### config.mk
export PLATFORM = asap7
export DESIGN_NAME = sample_decimator
export DESIGN_NICKNAME = d
export VERILOG_FILES = /design/src/rtl/sample_decimator.sv
export SDC_FILE = /design/constraint.sdc
export NUM_CORES = 1
export LEC_CHECK = 0
export ABC_AREA = 1
export BUFFER_PORTS_ARGS = -buffer_cell BUFx3_ASAP7_75t_R
export CORE_MARGIN = 3
export CORE_UTILIZATION = 40
export CORNER = WC
export CTS_CLUSTER_SIZE = 20
export DETAILED_ROUTE_END_ITERATION = 12
export SLEW_MARGIN = 20
export SYNTH_ARGS = -nofsm -noshare
export SYNTH_HDL_FRONTEND = slang
export SYNTH_SLANG_ARGS = --single-unit
### constraint.sdc
# times in ps, capacitances in fF
create_clock -name clk -period 2570 [get_ports clk]
set_clock_uncertainty 5 [all_clocks]
set_input_delay 514 -clock clk [delete_from_list [all_inputs] [get_ports clk]]
set_output_delay 514 -clock clk [all_outputs]
set_load 1 [all_outputs]
### src/rtl/sample_decimator.sv
// sample_decimator: multi-channel ADC sample decimator in the sample clock domain.
// Reduces the per-cycle sample stream to one result per window of accepted
// samples, per channel: last sample, unsigned max, unsigned min, or (when the
// DECIM_AVG_EN macro is defined) a power-of-two boxcar average.
// Without DECIM_AVG_EN, mode 11 behaves as mode 00 and no sum accumulators exist.
module sample_decimator #(
  parameter int N        = 12,
  parameter int CH       = 2,
  parameter int RW       = 16,
  parameter int MAX_LOG2 = 8
) (
  input  logic            clk,
  input  logic            reset,
  input  logic            in_valid,
  input  logic [CH*N-1:0] d,
  input  logic [RW-1:0]   ratio,
  input  logic [1:0]      mode,
  input  logic            hold,
  output logic            out_valid,
  output logic [CH*N-1:0] q,
  output logic            busy
);

  localparam int AW = N + MAX_LOG2;

  logic [RW-1:0]   count_q, count_d;
  logic [RW-1:0]   ratioL_q, ratioL_d;
  logic [1:0]      modeL_q, modeL_d;
  logic [CH*N-1:0] maxAcc_q, maxAcc_d;
  logic [CH*N-1:0] minAcc_q, minAcc_d;
  logic [CH*N-1:0] result_q, result_d;
  logic            outValid_q, outValid_d;

  logic            windowStart;
  logic            closing;
  logic [RW-1:0]   effRatio;
  logic [1:0]      effMode;
  logic [RW-1:0]   lastIdx;
  logic [N-1:0]    sample, curMax, curMin, newMax, newMin, res;

`ifdef DECIM_AVG_EN
  logic [CH*AW-1:0] sumAcc_q, sumAcc_d;
  logic [AW-1:0]    curSum, newSum;
  logic [RW-1:0]    kExp;
`endif

  assign out_valid = outValid_q;
  assign q         = result_q;
  assign busy      = (count_q != '0);

  // Window bookkeeping and per-channel reduction; the first sample of a window
  // uses the live ratio/mode inputs and reloads every accumulator.
  always_comb begin
    windowStart = (count_q == '0);
    effRatio    = windowStart ? ratio : ratioL_q;
    effMode     = windowStart ? mode  : modeL_q;
    lastIdx     = (effRatio == '0) ? '0 : effRatio - RW'(1);
`ifdef DECIM_AVG_EN
    kExp = (effRatio > RW'(MAX_LOG2)) ? RW'(MAX_LOG2) : effRatio;
    if (effMode == 2'b11) begin
      lastIdx = (RW'(1) << kExp) - RW'(1);
    end
    sumAcc_d = sumAcc_q;
    curSum   = '0;
    newSum   = '0;
`endif
    closing    = in_valid && (count_q == lastIdx);
    ratioL_d   = (windowStart && in_valid) ? ratio : ratioL_q;
    modeL_d    = (windowStart && in_valid) ? mode  : modeL_q;
    count_d    = count_q;
    if (in_valid) begin
      count_d = closing ? '0 : count_q + RW'(1);
    end
    outValid_d = closing && !hold;
    maxAcc_d   = maxAcc_q;
    minAcc_d   = minAcc_q;
    result_d   = result_q;
    sample     = '0;
    curMax     = '0;
    curMin     = '0;
    newMax     = '0;
    newMin     = '0;
    res        = '0;
    for (int c = 0; c < CH; c++) begin
      sample = d[c*N +: N];
      curMax = maxAcc_q[c*N +: N];
      curMin = minAcc_q[c*N +: N];
      newMax = (windowStart || (sample > curMax)) ? sample : curMax;
      newMin = (windowStart || (sample < curMin)) ? sample : curMin;
`ifdef DECIM_AVG_EN
      curSum = sumAcc_q[c*AW +: AW];
      newSum = windowStart ? AW'(sample) : curSum + AW'(sample);
`endif
      if (in_valid) begin
        maxAcc_d[c*N +: N] = newMax;
        minAcc_d[c*N +: N] = newMin;
`ifdef DECIM_AVG_EN
        sumAcc_d[c*AW +: AW] = newSum;
`endif
      end
      case (effMode)
        2'b01:   res = newMax;
        2'b10:   res = newMin;
`ifdef DECIM_AVG_EN
        2'b11:   res = N'(newSum >> kExp);
`endif
        default: res = sample;
      endcase
      if (closing && !hold) begin
        result_d[c*N +: N] = res;
      end
    end
  end

  // State registers; reset drops any partial window and wins over in_valid.
  always_ff @(posedge clk) begin
    if (reset) begin
      count_q    <= '0;
      ratioL_q   <= ratio;
      modeL_q    <= mode;
      maxAcc_q   <= '0;
      minAcc_q   <= '1;
      result_q   <= '0;
      outValid_q <= 1'b0;
`ifdef DECIM_AVG_EN
      sumAcc_q   <= '0;
`endif
    end else begin
      count_q    <= count_d;
      ratioL_q   <= ratioL_d;
      modeL_q    <= modeL_d;
      maxAcc_q   <= maxAcc_d;
      minAcc_q   <= minAcc_d;
      result_q   <= result_d;
      outValid_q <= outValid_d;
`ifdef DECIM_AVG_EN
      sumAcc_q   <= sumAcc_d;
`endif
    end
  end

endmodule

==> impl_metrics.yaml, run 1 <==
timing:
  rsz0062_at_grt: "false"
  final_hold_viol_count: 0
  tns_ps: 0
  period_minus_slack_ps: 1110
  whs_ps: 89.5
  period_share_pct: 43.2
  max_slew_margin_pct: 32.8
  report.final.slew_viol_count: 0
  fmax_mhz: 901
  finalSetupViolations: 0
  worst_slew_pin_slew_ps: 215
yosys:
  syn-num-nets: 1182
  synth.top_cell.area_share_pct: 23.1
  synth_seq_cells: 107
  yosysSeqAreaShare_pct: 23.1
  yosys.cell_types.count: 39
  synth_area_leaders: "DFFHQNx1, OAI21x1, NAND2x1"
  async_flop_share_pct: 0
  syn_area_per_cell_um2: 0.119
  synthFlopType: "DFFHQNx1"
  yosysWarnings: 1
  netlist_area_um2: 135
  synth_cells: 1136
  synth_top_cell_by_area: "DFFHQNx1"
clocking:
  postCtsSetupRepairBufs: 0
  postCtsHoldBufs: 0
  clock_path_buffers: 2
  cts_buffers: 9
  htreeDepth: 3
  path_clk_slew_ps: 50
  clockRootBuffer: "BUFx4"
  clock-sinks: 107
  cts_tree: "done"
  clkLatencyLatePin_ps: 105
  cts_resized: 0
layout:
  layout-drive-gt1-share_pct: 22.6
  areaGrowthSynthToFinish_pct: 5.62
  multiInputGateArea_um2: 90.2
  n_antenna_cell: 0
  n_fill_cell: 1746
  nets: 1200
  seqCellArea_um2: 31.2
global_routing:
  grt_pass1_wl_um: 4530
  grt_usage_pct: 5.90
  gr-total-overflow: 0
  grt_max_degree: 54
  first_global_vias: 8458
floorplan:
  die_x_um: 24.4
  initial_utilization_pct: 40.8
  core-area_um2: 331
  die_y_um: 24.4
  rows: 67
  design.die.area_um2: 594
  io_pins: 72
worst_setup_path:
  critPathCaptureType: "primary output"
  arrival_ps: 591
  crit_type: "flip-flop to primary output"
  critPathRequiredTime_ps: 2051
  critical_path.startpoint_type: "flip-flop"
  critPathMaxFanout: 9
detailed_routing:
  avgRoutedWirePerCell_um: 2.24
  final_antenna_net_count: 0
  wl_m2_um: 1300
  route.m3.wl_um: 1290
  dr.first_iter.drc_count: 118
  route.m4.wl_um: 237
  detail_route.first_pass.iterations: 4
  drt-vias-per-instance: 7.17
  vias: 9272
  drt_wl_total_um: 2900
  drc: 0
status:
  status: "finished, final reports clean"
placement:
  dp_hpwl_um: 2260
  port_buffers: 71
  gp_congestion: 0.564
pwr:
  p_leak_nw: 1530
  power_per_cell_area_mw_per_mm2: 861
  peakVddDrop_v: 0.000348
run:
  max_cap_violations: 0
hold_path:
  hp-class: "flip-flop to flip-flop"
==> cell families after synthesis <==
kind of cell             after synthesis  share of synthesized area (%)
adder cells (fa/ha/maj)               13                           1.26
buffers and inverters                225                           10.2
XOR/XNOR                              42                           4.99
AND/OR/NAND/NOR                      341                           25.6
AO/OA/AOI/OAI                        408                           34.9
flip-flops                           107                           23.1
==> cells in the mapped netlist (2+ instances only) <==
cell / instances
AOI21x1: 72
AND4x1: 4
XOR2x2: 39
AOI22x1: 11
INVx1: 140
AO21x1: 57
NAND3x1: 37
BUFx3: 8
AND5x1: 2
DFFHQNx1: 107
NAND2x2: 17
AO221x1: 2
OR3x1: 9
INVx2: 3
OAI21x1: 199
AND2x2: 16
OA21x2: 25
XNOR2x2: 3
BUFx2: 61
BUFx4f: 2
BUFx12f: 5
MAJx2: 13
NOR2x2: 10
NOR3x1: 2
BUFx6f: 3
AND3x1: 9
OA211x2: 21
NAND2x1: 134
OR2x2: 3
AO22x1: 2
NOR2x1: 95
AOI211x1: 18
==> cells in the final DEF (no fill, tap or decap), types with 4 or more instances in the layout <==
master | netlist | routed
BUFx3 | 8 | 71
OAI21x1 | 199 | 199
MAJx2 | 13 | 13
XOR2x2 | 39 | 39
OR3x1 | 9 | 9
INVx2 | 3 | 4
NAND3x1 | 37 | 37
AOI22x1 | 11 | 11
AND2x2 | 16 | 16
AO21x1 | 57 | 54
OA211x2 | 21 | 21
NOR2x1 | 95 | 95
DFFHQNx1 | 107 | 107
AOI211x1 | 18 | 18
AOI21x1 | 72 | 72
BUFx2 | 61 | 8
NAND2x1 | 134 | 134
OA21x2 | 25 | 25
BUFx10 | 0 | 6
AND4x1 | 4 | 4
NOR2x2 | 10 | 10
NAND2x2 | 17 | 17
INVx1 | 140 | 137
AND3x1 | 9 | 9
BUFx4 | 0 | 9
==> final cells by class <==
cell class	instances	area share, %
multi-input cells	804	63.2
flip-flops and latches	107	21.9
clock buffers	13	1.26
inverters	145	4.60
clock inverters	3	0.531
repair buffers	87	5.78
well taps	134	2.74
==> power breakdown <==
| part | switching [mW] | internal (mW) | total (mW) |
|---|---|---|---|
| sequential | 0.00242 | 0.0413 | 0.0441 |
| combinational | 0.0325 | 0.0193 | 0.0531 |
| clock | 0.0144 | 0.0112 | 0.0257 |
| total | 0.0494 | 0.0719 | 0.123 |
==> flip-flops by register name (all words and copies together), names as in the netlist <==
register,cells
count_q,16
maxAcc_q,24
minAcc_q,24
modeL_q,2
out_valid,1
q,24
ratioL_q,16
==> critical path, stage by stage (launching register included) <==
cell	delay (ps)
DFFHQNx1	140
NAND2x2	45
NOR2x2	32
NAND2x1	62
NOR2x1	87
INVx2	69
BUFx3	46
==> per-layer routing <==
metal | track usage (%) | up-vias | share of wire [%]
M2 | 14.7 | 5119 | 45
M7 | 0 | - | 0
M5 | 1.32 | 0 | 2.6
M4 | 1.95 | 48 | 8.2
M3 | 10.8 | 328 | 44
M1 | - | 3777 | -
M6 | 0 | 0 | 0
==> metrics by stage <==
| step | setup slack, ps | std cells | area (µm²) | utilization [%] | power, mW |
|---|---|---|---|---|---|
| after floorplan | 1497 | 1136 | 135 | - | 0.0924 |
| after global routing | 1418 | 1293 | 143 | 43.1 | 0.128 |
| after detailed placement | 1389 | 1271 | 139 | 42.0 | 0.0988 |
| after CTS | 1443 | 1287 | 142 | 42.8 | 0.124 |
| final | 1460 | 1293 | 143 | 43.1 | 0.123 |
| after global placement | 1399 | 1269 | 139 | 41.9 | 0.0985 |
==> final timing paths <==
check                    from    end  slack [ps]  depth (start not counted)
setup / recovery  count_q[11]   busy        1460                          6
hold / removal           q[5]   q[5]          89                          3
setup reg to reg  count_q[11]  q[11]        1509                         19
hold reg to reg          q[5]   q[5]          89                          3
Power figures use the tool's default switching activity.
==> run 2: changes to the inputs <==
==> constraint.sdc (replaced) <==
# times in ps, capacitances in fF
create_clock -name clk -period 1000 [get_ports clk]
set_clock_uncertainty 5 [all_clocks]
set_input_delay 200 -clock clk [delete_from_list [all_inputs] [get_ports clk]]
set_output_delay 200 -clock clk [all_outputs]
set_load 1 [all_outputs]
==> run 2 against run 1 <==
  * Global-route usage barely moved
  * Non-clock buffer count rose by 8
  * Critical path depth rose by 14
  * Register-to-register slack got worse by 1500 ps
  * Hold slack got worse by 1.5 ps
  * Combinational power rose to 2.5 times the previous value
  * Count of clock-buffer cells in the layout fell by 2
  * Routed wire length fell by 0.76%
  * Clock power rose by 140%
==> impl_metrics.yaml, run 2 (synthesized netlist as in run 1, its figures left out) <==
layout:
  stdcell_count: 1302
  n_antenna_cell: 0
  nets: 1209
  final_common_cell: "OAI21x1"
  final_cell_mix: "OAI21x1, INVx1, NAND2x1"
  multiInputGateArea_um2: 90.4
  areaGrowthSynthToFinish_pct: 6.03
  layout-drive-gt1-share_pct: 23.2
  n_fill_cell: 1762
  seqCellArea_um2: 31.2
clocking:
  cts_resized: 0
  clkLatencyLatePin_ps: 106
  postCtsHoldBufs: 0
  htreeDepth: 3
  cts_buffers: 9
  clock-sinks: 107
  postCtsSetupRepairBufs: 0
  clockRootBuffer: "BUFx4"
  path_clk_slew_ps: 57
  clock_path_buffers: 2
  cts_tree: "done"
global_routing:
  grt_max_degree: 55
  first_global_vias: 8576
  grt_pass1_wl_um: 4530
  gr-total-overflow: 0
  grt_usage_pct: 5.88
detailed_routing:
  drt_wl_total_um: 2880
  detail_route.first_pass.iterations: 4
  drc: 0
  route.m3.wl_um: 1280
  final_antenna_net_count: 0
  dr.first_iter.drc_count: 121
  drt-vias-per-instance: 7.17
  route.m4.wl_um: 240
  vias: 9331
  avgRoutedWirePerCell_um: 2.21
  wl_m2_um: 1280
timing:
  finalSetupViolations: 0
  period_minus_slack_ps: 955
  report.final.slew_viol_count: 0
  max_slew_margin_pct: 31.0
  worst_slew_pin_slew_ps: 221
  tns_ps: 0
  final_hold_viol_count: 0
  rsz0062_at_grt: "false"
  fmax_mhz: 1050
  period_share_pct: 95.5
pwr:
  p_clk_share_pct: 19.6
  p_int_uw: 177
  power_frac_seq_pct: 36.5
  p_leak_nw: 1520
  switching_share_pct: 42.0
  switchingPower_uw: 130
  power_per_cell_area_mw_per_mm2: 2150
  peakVddDrop_v: 0.000765
  fin_total_pwr_uw: 309
  p_comb_share_pct: 43.9
floorplan:
  rows: 67
  design.die.area_um2: 594
  io_pins: 72
  core-area_um2: 331
  die_x_um: 24.4
  initial_utilization_pct: 40.8
  die_y_um: 24.4
placement:
  placed_cells: 1281
  gp_congestion: 0.558
  dp_hpwl_um: 2210
  port_buffers: 71
worst_setup_path:
  crit_type: "flip-flop to flip-flop"
  arrival_ps: 1033
  critPathMaxFanout: 24
  critPathRequiredTime_ps: 1078
  critPathCaptureType: "flip-flop"
  critical_path.startpoint_type: "flip-flop"
hold_path:
  hp-class: "flip-flop to flip-flop"
run:
  max_cap_violations: 0
status:
  status: "finished, final reports clean"
[run 2: routing by layer]
layer | vias to the layer above | track usage [%] | part of all wire [%]
M1 | 3796 | - | -
M2 | 5152 | 14.7 | 44
M3 | 337 | 10.6 | 45
M4 | 46 | 2.01 | 8.3
M5 | 0 | 1.36 | 2.7
M6 | 0 | 0 | 0
M7 | - | 0 | 0
[run 2: worst paths after layout]
kind,from,end,slack (ps),cells after the start
hold / removal,q[10],q[10],88,3
hold reg to reg,q[10],q[10],88,3
setup reg to reg,count_q[7],q[0],45,20
setup / recovery,count_q[7],q[0],45,20
[run 2: stage by stage]
step           hold WS, ps  setup WS, ps  instance area [µm²]  utilization, %
5_1_grt               91.0          5.22                  143            43.3
3_5_place_dp          88.3          32.9                  140            42.2
2_1_floorplan         91.5           150                  135               -
4_1_cts               88.2          24.7                  142            43.0
3_3_place_gp          88.6          42.0                  140            42.1
6_report              88.0          44.9                  143            43.3
[run 2: critical path: stages (launching register included)]
cell and delay [ps]:
DFFHQNx1 122, NAND2x1 40, NOR2x1 39, NAND2x1 66
NOR2x1 90, NAND2x1 44, OAI21x1 45, NOR2x1 47
NAND2x2 38, NOR2x2 28, NAND2x2 38, NAND3x1 57
INVx1 26, NOR2x1 23, NAND2x1 19, NOR2x1 28
NAND2x2 19, NOR2x2 14, BUFx5 71, NAND3x1 37
AOI21x1 23
[run 2: final cells by class]
class / instances / share of cell area [%]
clock inverters: 5 / 0.896
clock buffers: 11 / 0.835
well taps: 134 / 2.73
repair buffers: 95 / 6.10
flip-flops and latches: 107 / 21.8
multi-input cells: 805 / 63.1
inverters: 145 / 4.58
[run 2: power groups by stage]
stage | Combinational (mW) | Clock [mW] | Sequential (mW)
2_1_floorplan | 0.119 | 0 | 0.116
3_3_place_gp | 0.134 | 0 | 0.117
3_5_place_dp | 0.135 | 0 | 0.117
4_1_cts | 0.135 | 0.0615 | 0.113
5_1_grt | 0.143 | 0.0644 | 0.113
6_report | 0.135 | 0.0605 | 0.113
==> run 3: changes to the inputs <==
--- a/config.mk
+++ b/config.mk
@@ -7,6 +7,7 @@
 export LEC_CHECK = 0
 export ABC_AREA = 1
 export BUFFER_PORTS_ARGS = -buffer_cell BUFx3_ASAP7_75t_R
+export CORE_ASPECT_RATIO = 0.9
 export CORE_MARGIN = 3
 export CORE_UTILIZATION = 40
 export CORNER = WC
==> constraint.sdc (replaced) <==
# times in ps, capacitances in fF
create_clock -name clk -period 1100 [get_ports clk]
set_clock_uncertainty 5 [all_clocks]
set_input_delay 220 -clock clk [delete_from_list [all_inputs] [get_ports clk]]
set_output_delay 220 -clock clk [all_outputs]
set_load 1 [all_outputs]
==> run 3 against run 2 <==
  * Count of clock-buffer cells in the layout rose by 4
  * Flip-flop and latch count did not move
  * Power is 5.5% lower
  * Via count grew 1.2%
  * Final cell count is 0.69% lower
  * Critical path depth decreased by 1
  * Core utilization is 0.19 points higher
  * Critical endpoint is now q[1]
  * Highest routed layer unchanged
  * Global-route usage increased by 0.20 points
==> impl_metrics.yaml, run 3 (synthesized netlist as in run 1, its figures left out) <==
detailed_routing:
  vias: 9442
  final_antenna_net_count: 0
  avgRoutedWirePerCell_um: 2.32
  drt_wl_total_um: 3000
  drt-vias-per-instance: 7.30
  detail_route.first_pass.iterations: 4
  drc: 0
  dr.first_iter.drc_count: 117
worst_setup_path:
  slowest_stage: "DFFHQNx1"
  slowest_delay_ps: 139
  critical_path.startpoint_type: "flip-flop"
  cp_common_cell: "NAND2x2"
  crit_type: "flip-flop to flip-flop"
  rrSetupSlack_ps: 99
  critPathCaptureType: "flip-flop"
  critPathRequiredTime_ps: 1173
  rr_endpoint: "q[1]"
  worstPathCellList: "NAND2x2 -> NOR2x2 -> NAND2x2 -> INVx3 -> NAND2x2 -> OAI21x1 -> NAND2x2 -> NOR2x2 -> NAND2x2 -> NOR2x2 -> NOR2x1 -> XOR2x2 -> NAND2x1 -> NOR2x1 -> NAND2x2 -> NOR2x2 -> NAND2x2 -> OAI21x1 -> AOI21x1"
  critPathMaxFanout: 24
  r2r_cells: 19
  arrival_ps: 1074
  r2r_start: "count_q[11]"
hold_path:
  hp-class: "flip-flop to flip-flop"
  hold_start: "q[23]"
  min_to: "q[23]"
  min_path_cells: 3
timing:
  fmax_mhz: 999
  worst_slew_pin_slew_ps: 236
  period_minus_slack_ps: 1001
  setup_slack_ps: 98.9
  rsz0062_at_grt: "false"
  tns_ps: 0
  max_slew_margin_pct: 26.3
  final_hold_viol_count: 0
  finalSetupViolations: 0
  report.final.slew_viol_count: 0
  period_share_pct: 91.0
  whs_ps: 88.5
layout:
  n_fill_cell: 1686
  areaGrowthSynthToFinish_pct: 5.75
  layout-drive-gt1-share_pct: 23.1
  fin_util_pct: 43.4
  final_common_cell: "OAI21x1"
  stdcell_count: 1293
  final_area_um2: 143
  final_cell_mix: "OAI21x1, INVx1, NAND2x1"
  n_antenna_cell: 0
  nets: 1208
floorplan:
  io_pins: 72
  rows: 63
  design.die.area_um2: 594
  initial_utilization_pct: 41.1
  core-area_um2: 329
  die_y_um: 23.4
  die_x_um: 25.4
clocking:
  path_clk_slew_ps: 50
  postCtsSetupRepairBufs: 0
  clockRootBuffer: "BUFx4"
  clock-sinks: 107
  cts_buffers: 9
  clkLatencyLatePin_ps: 105
  htreeDepth: 3
  cts_tree: "done"
  cts_resized: 0
  clock_path_buffers: 2
  postCtsHoldBufs: 0
placement:
  dp_hpwl_um: 2300
  port_buffers: 71
  place_area_um2: 140
  placed_cells: 1270
  gp_congestion: 0.580
  post-place-ws_ps: 108
global_routing:
  gr-total-overflow: 0
  grt_pass1_wl_um: 4660
  first_global_vias: 8415
  grt_max_degree: 60
  grt_usage_pct: 6.08
status:
  status: "finished, final reports clean"
run:
  max_cap_violations: 0
pwr:
  p_leak_nw: 1540
  power_per_cell_area_mw_per_mm2: 2040
  peakVddDrop_v: 0.00111
  fin_total_pwr_uw: 292
## run 3: how the worst max path moves through the flow
stage,start,to,cells past startpoint
global route,count_q[11],q[19],19
global placement,count_q[11],q[17],19
finish,count_q[11],q[1],19
detailed placement,count_q[11],q[18],19
floorplan,count_q[3],out_valid,19
CTS,count_q[11],q[18],19
## run 3: area by class of cell
type / count / area, µm² / share of cell area, %
Tap cell: 126 / 3.67 / 2.57
Sequential cell: 107 / 31.2 / 21.8
Inverter: 145 / 6.56 / 4.59
Clock inverter: 1 / 0.0729 / 0.0510
Clock buffer: 15 / 2.16 / 1.51
Timing Repair Buffer: 95 / 8.98 / 6.29
Multi-Input combinational cell: 804 / 90.2 / 63.1
## run 3: critical path: cells and delay by family (launching register included)
family                    cells  cell delay [ps]
and+or+nand+nor              14              627
xor gates and xnor gates      1               53
AOI/OAI and AO/OA             3              116
DFF                           1              139
buffers and inverters         1               14
## run 3: where the power goes
part           leakage, nW  switching, mW  total, mW  internal, mW
combinational         1190         0.0781      0.127        0.0478
sequential             306        0.00567      0.103        0.0966
clock                 41.4         0.0320     0.0619        0.0299
total                 1540          0.116      0.292         0.174
## run 3: per-layer routing
layer	part of all wire, %	wire length (µm)	up-vias	global-route usage, %
M2	44	1340	5216	15.5
M1	-	-	3793	-
M3	42	1270	377	10.2
M5	3.5	105	0	1.75
M6	0	0	0	0
M4	9.8	295	56	2.35
M7	0	0	-	0
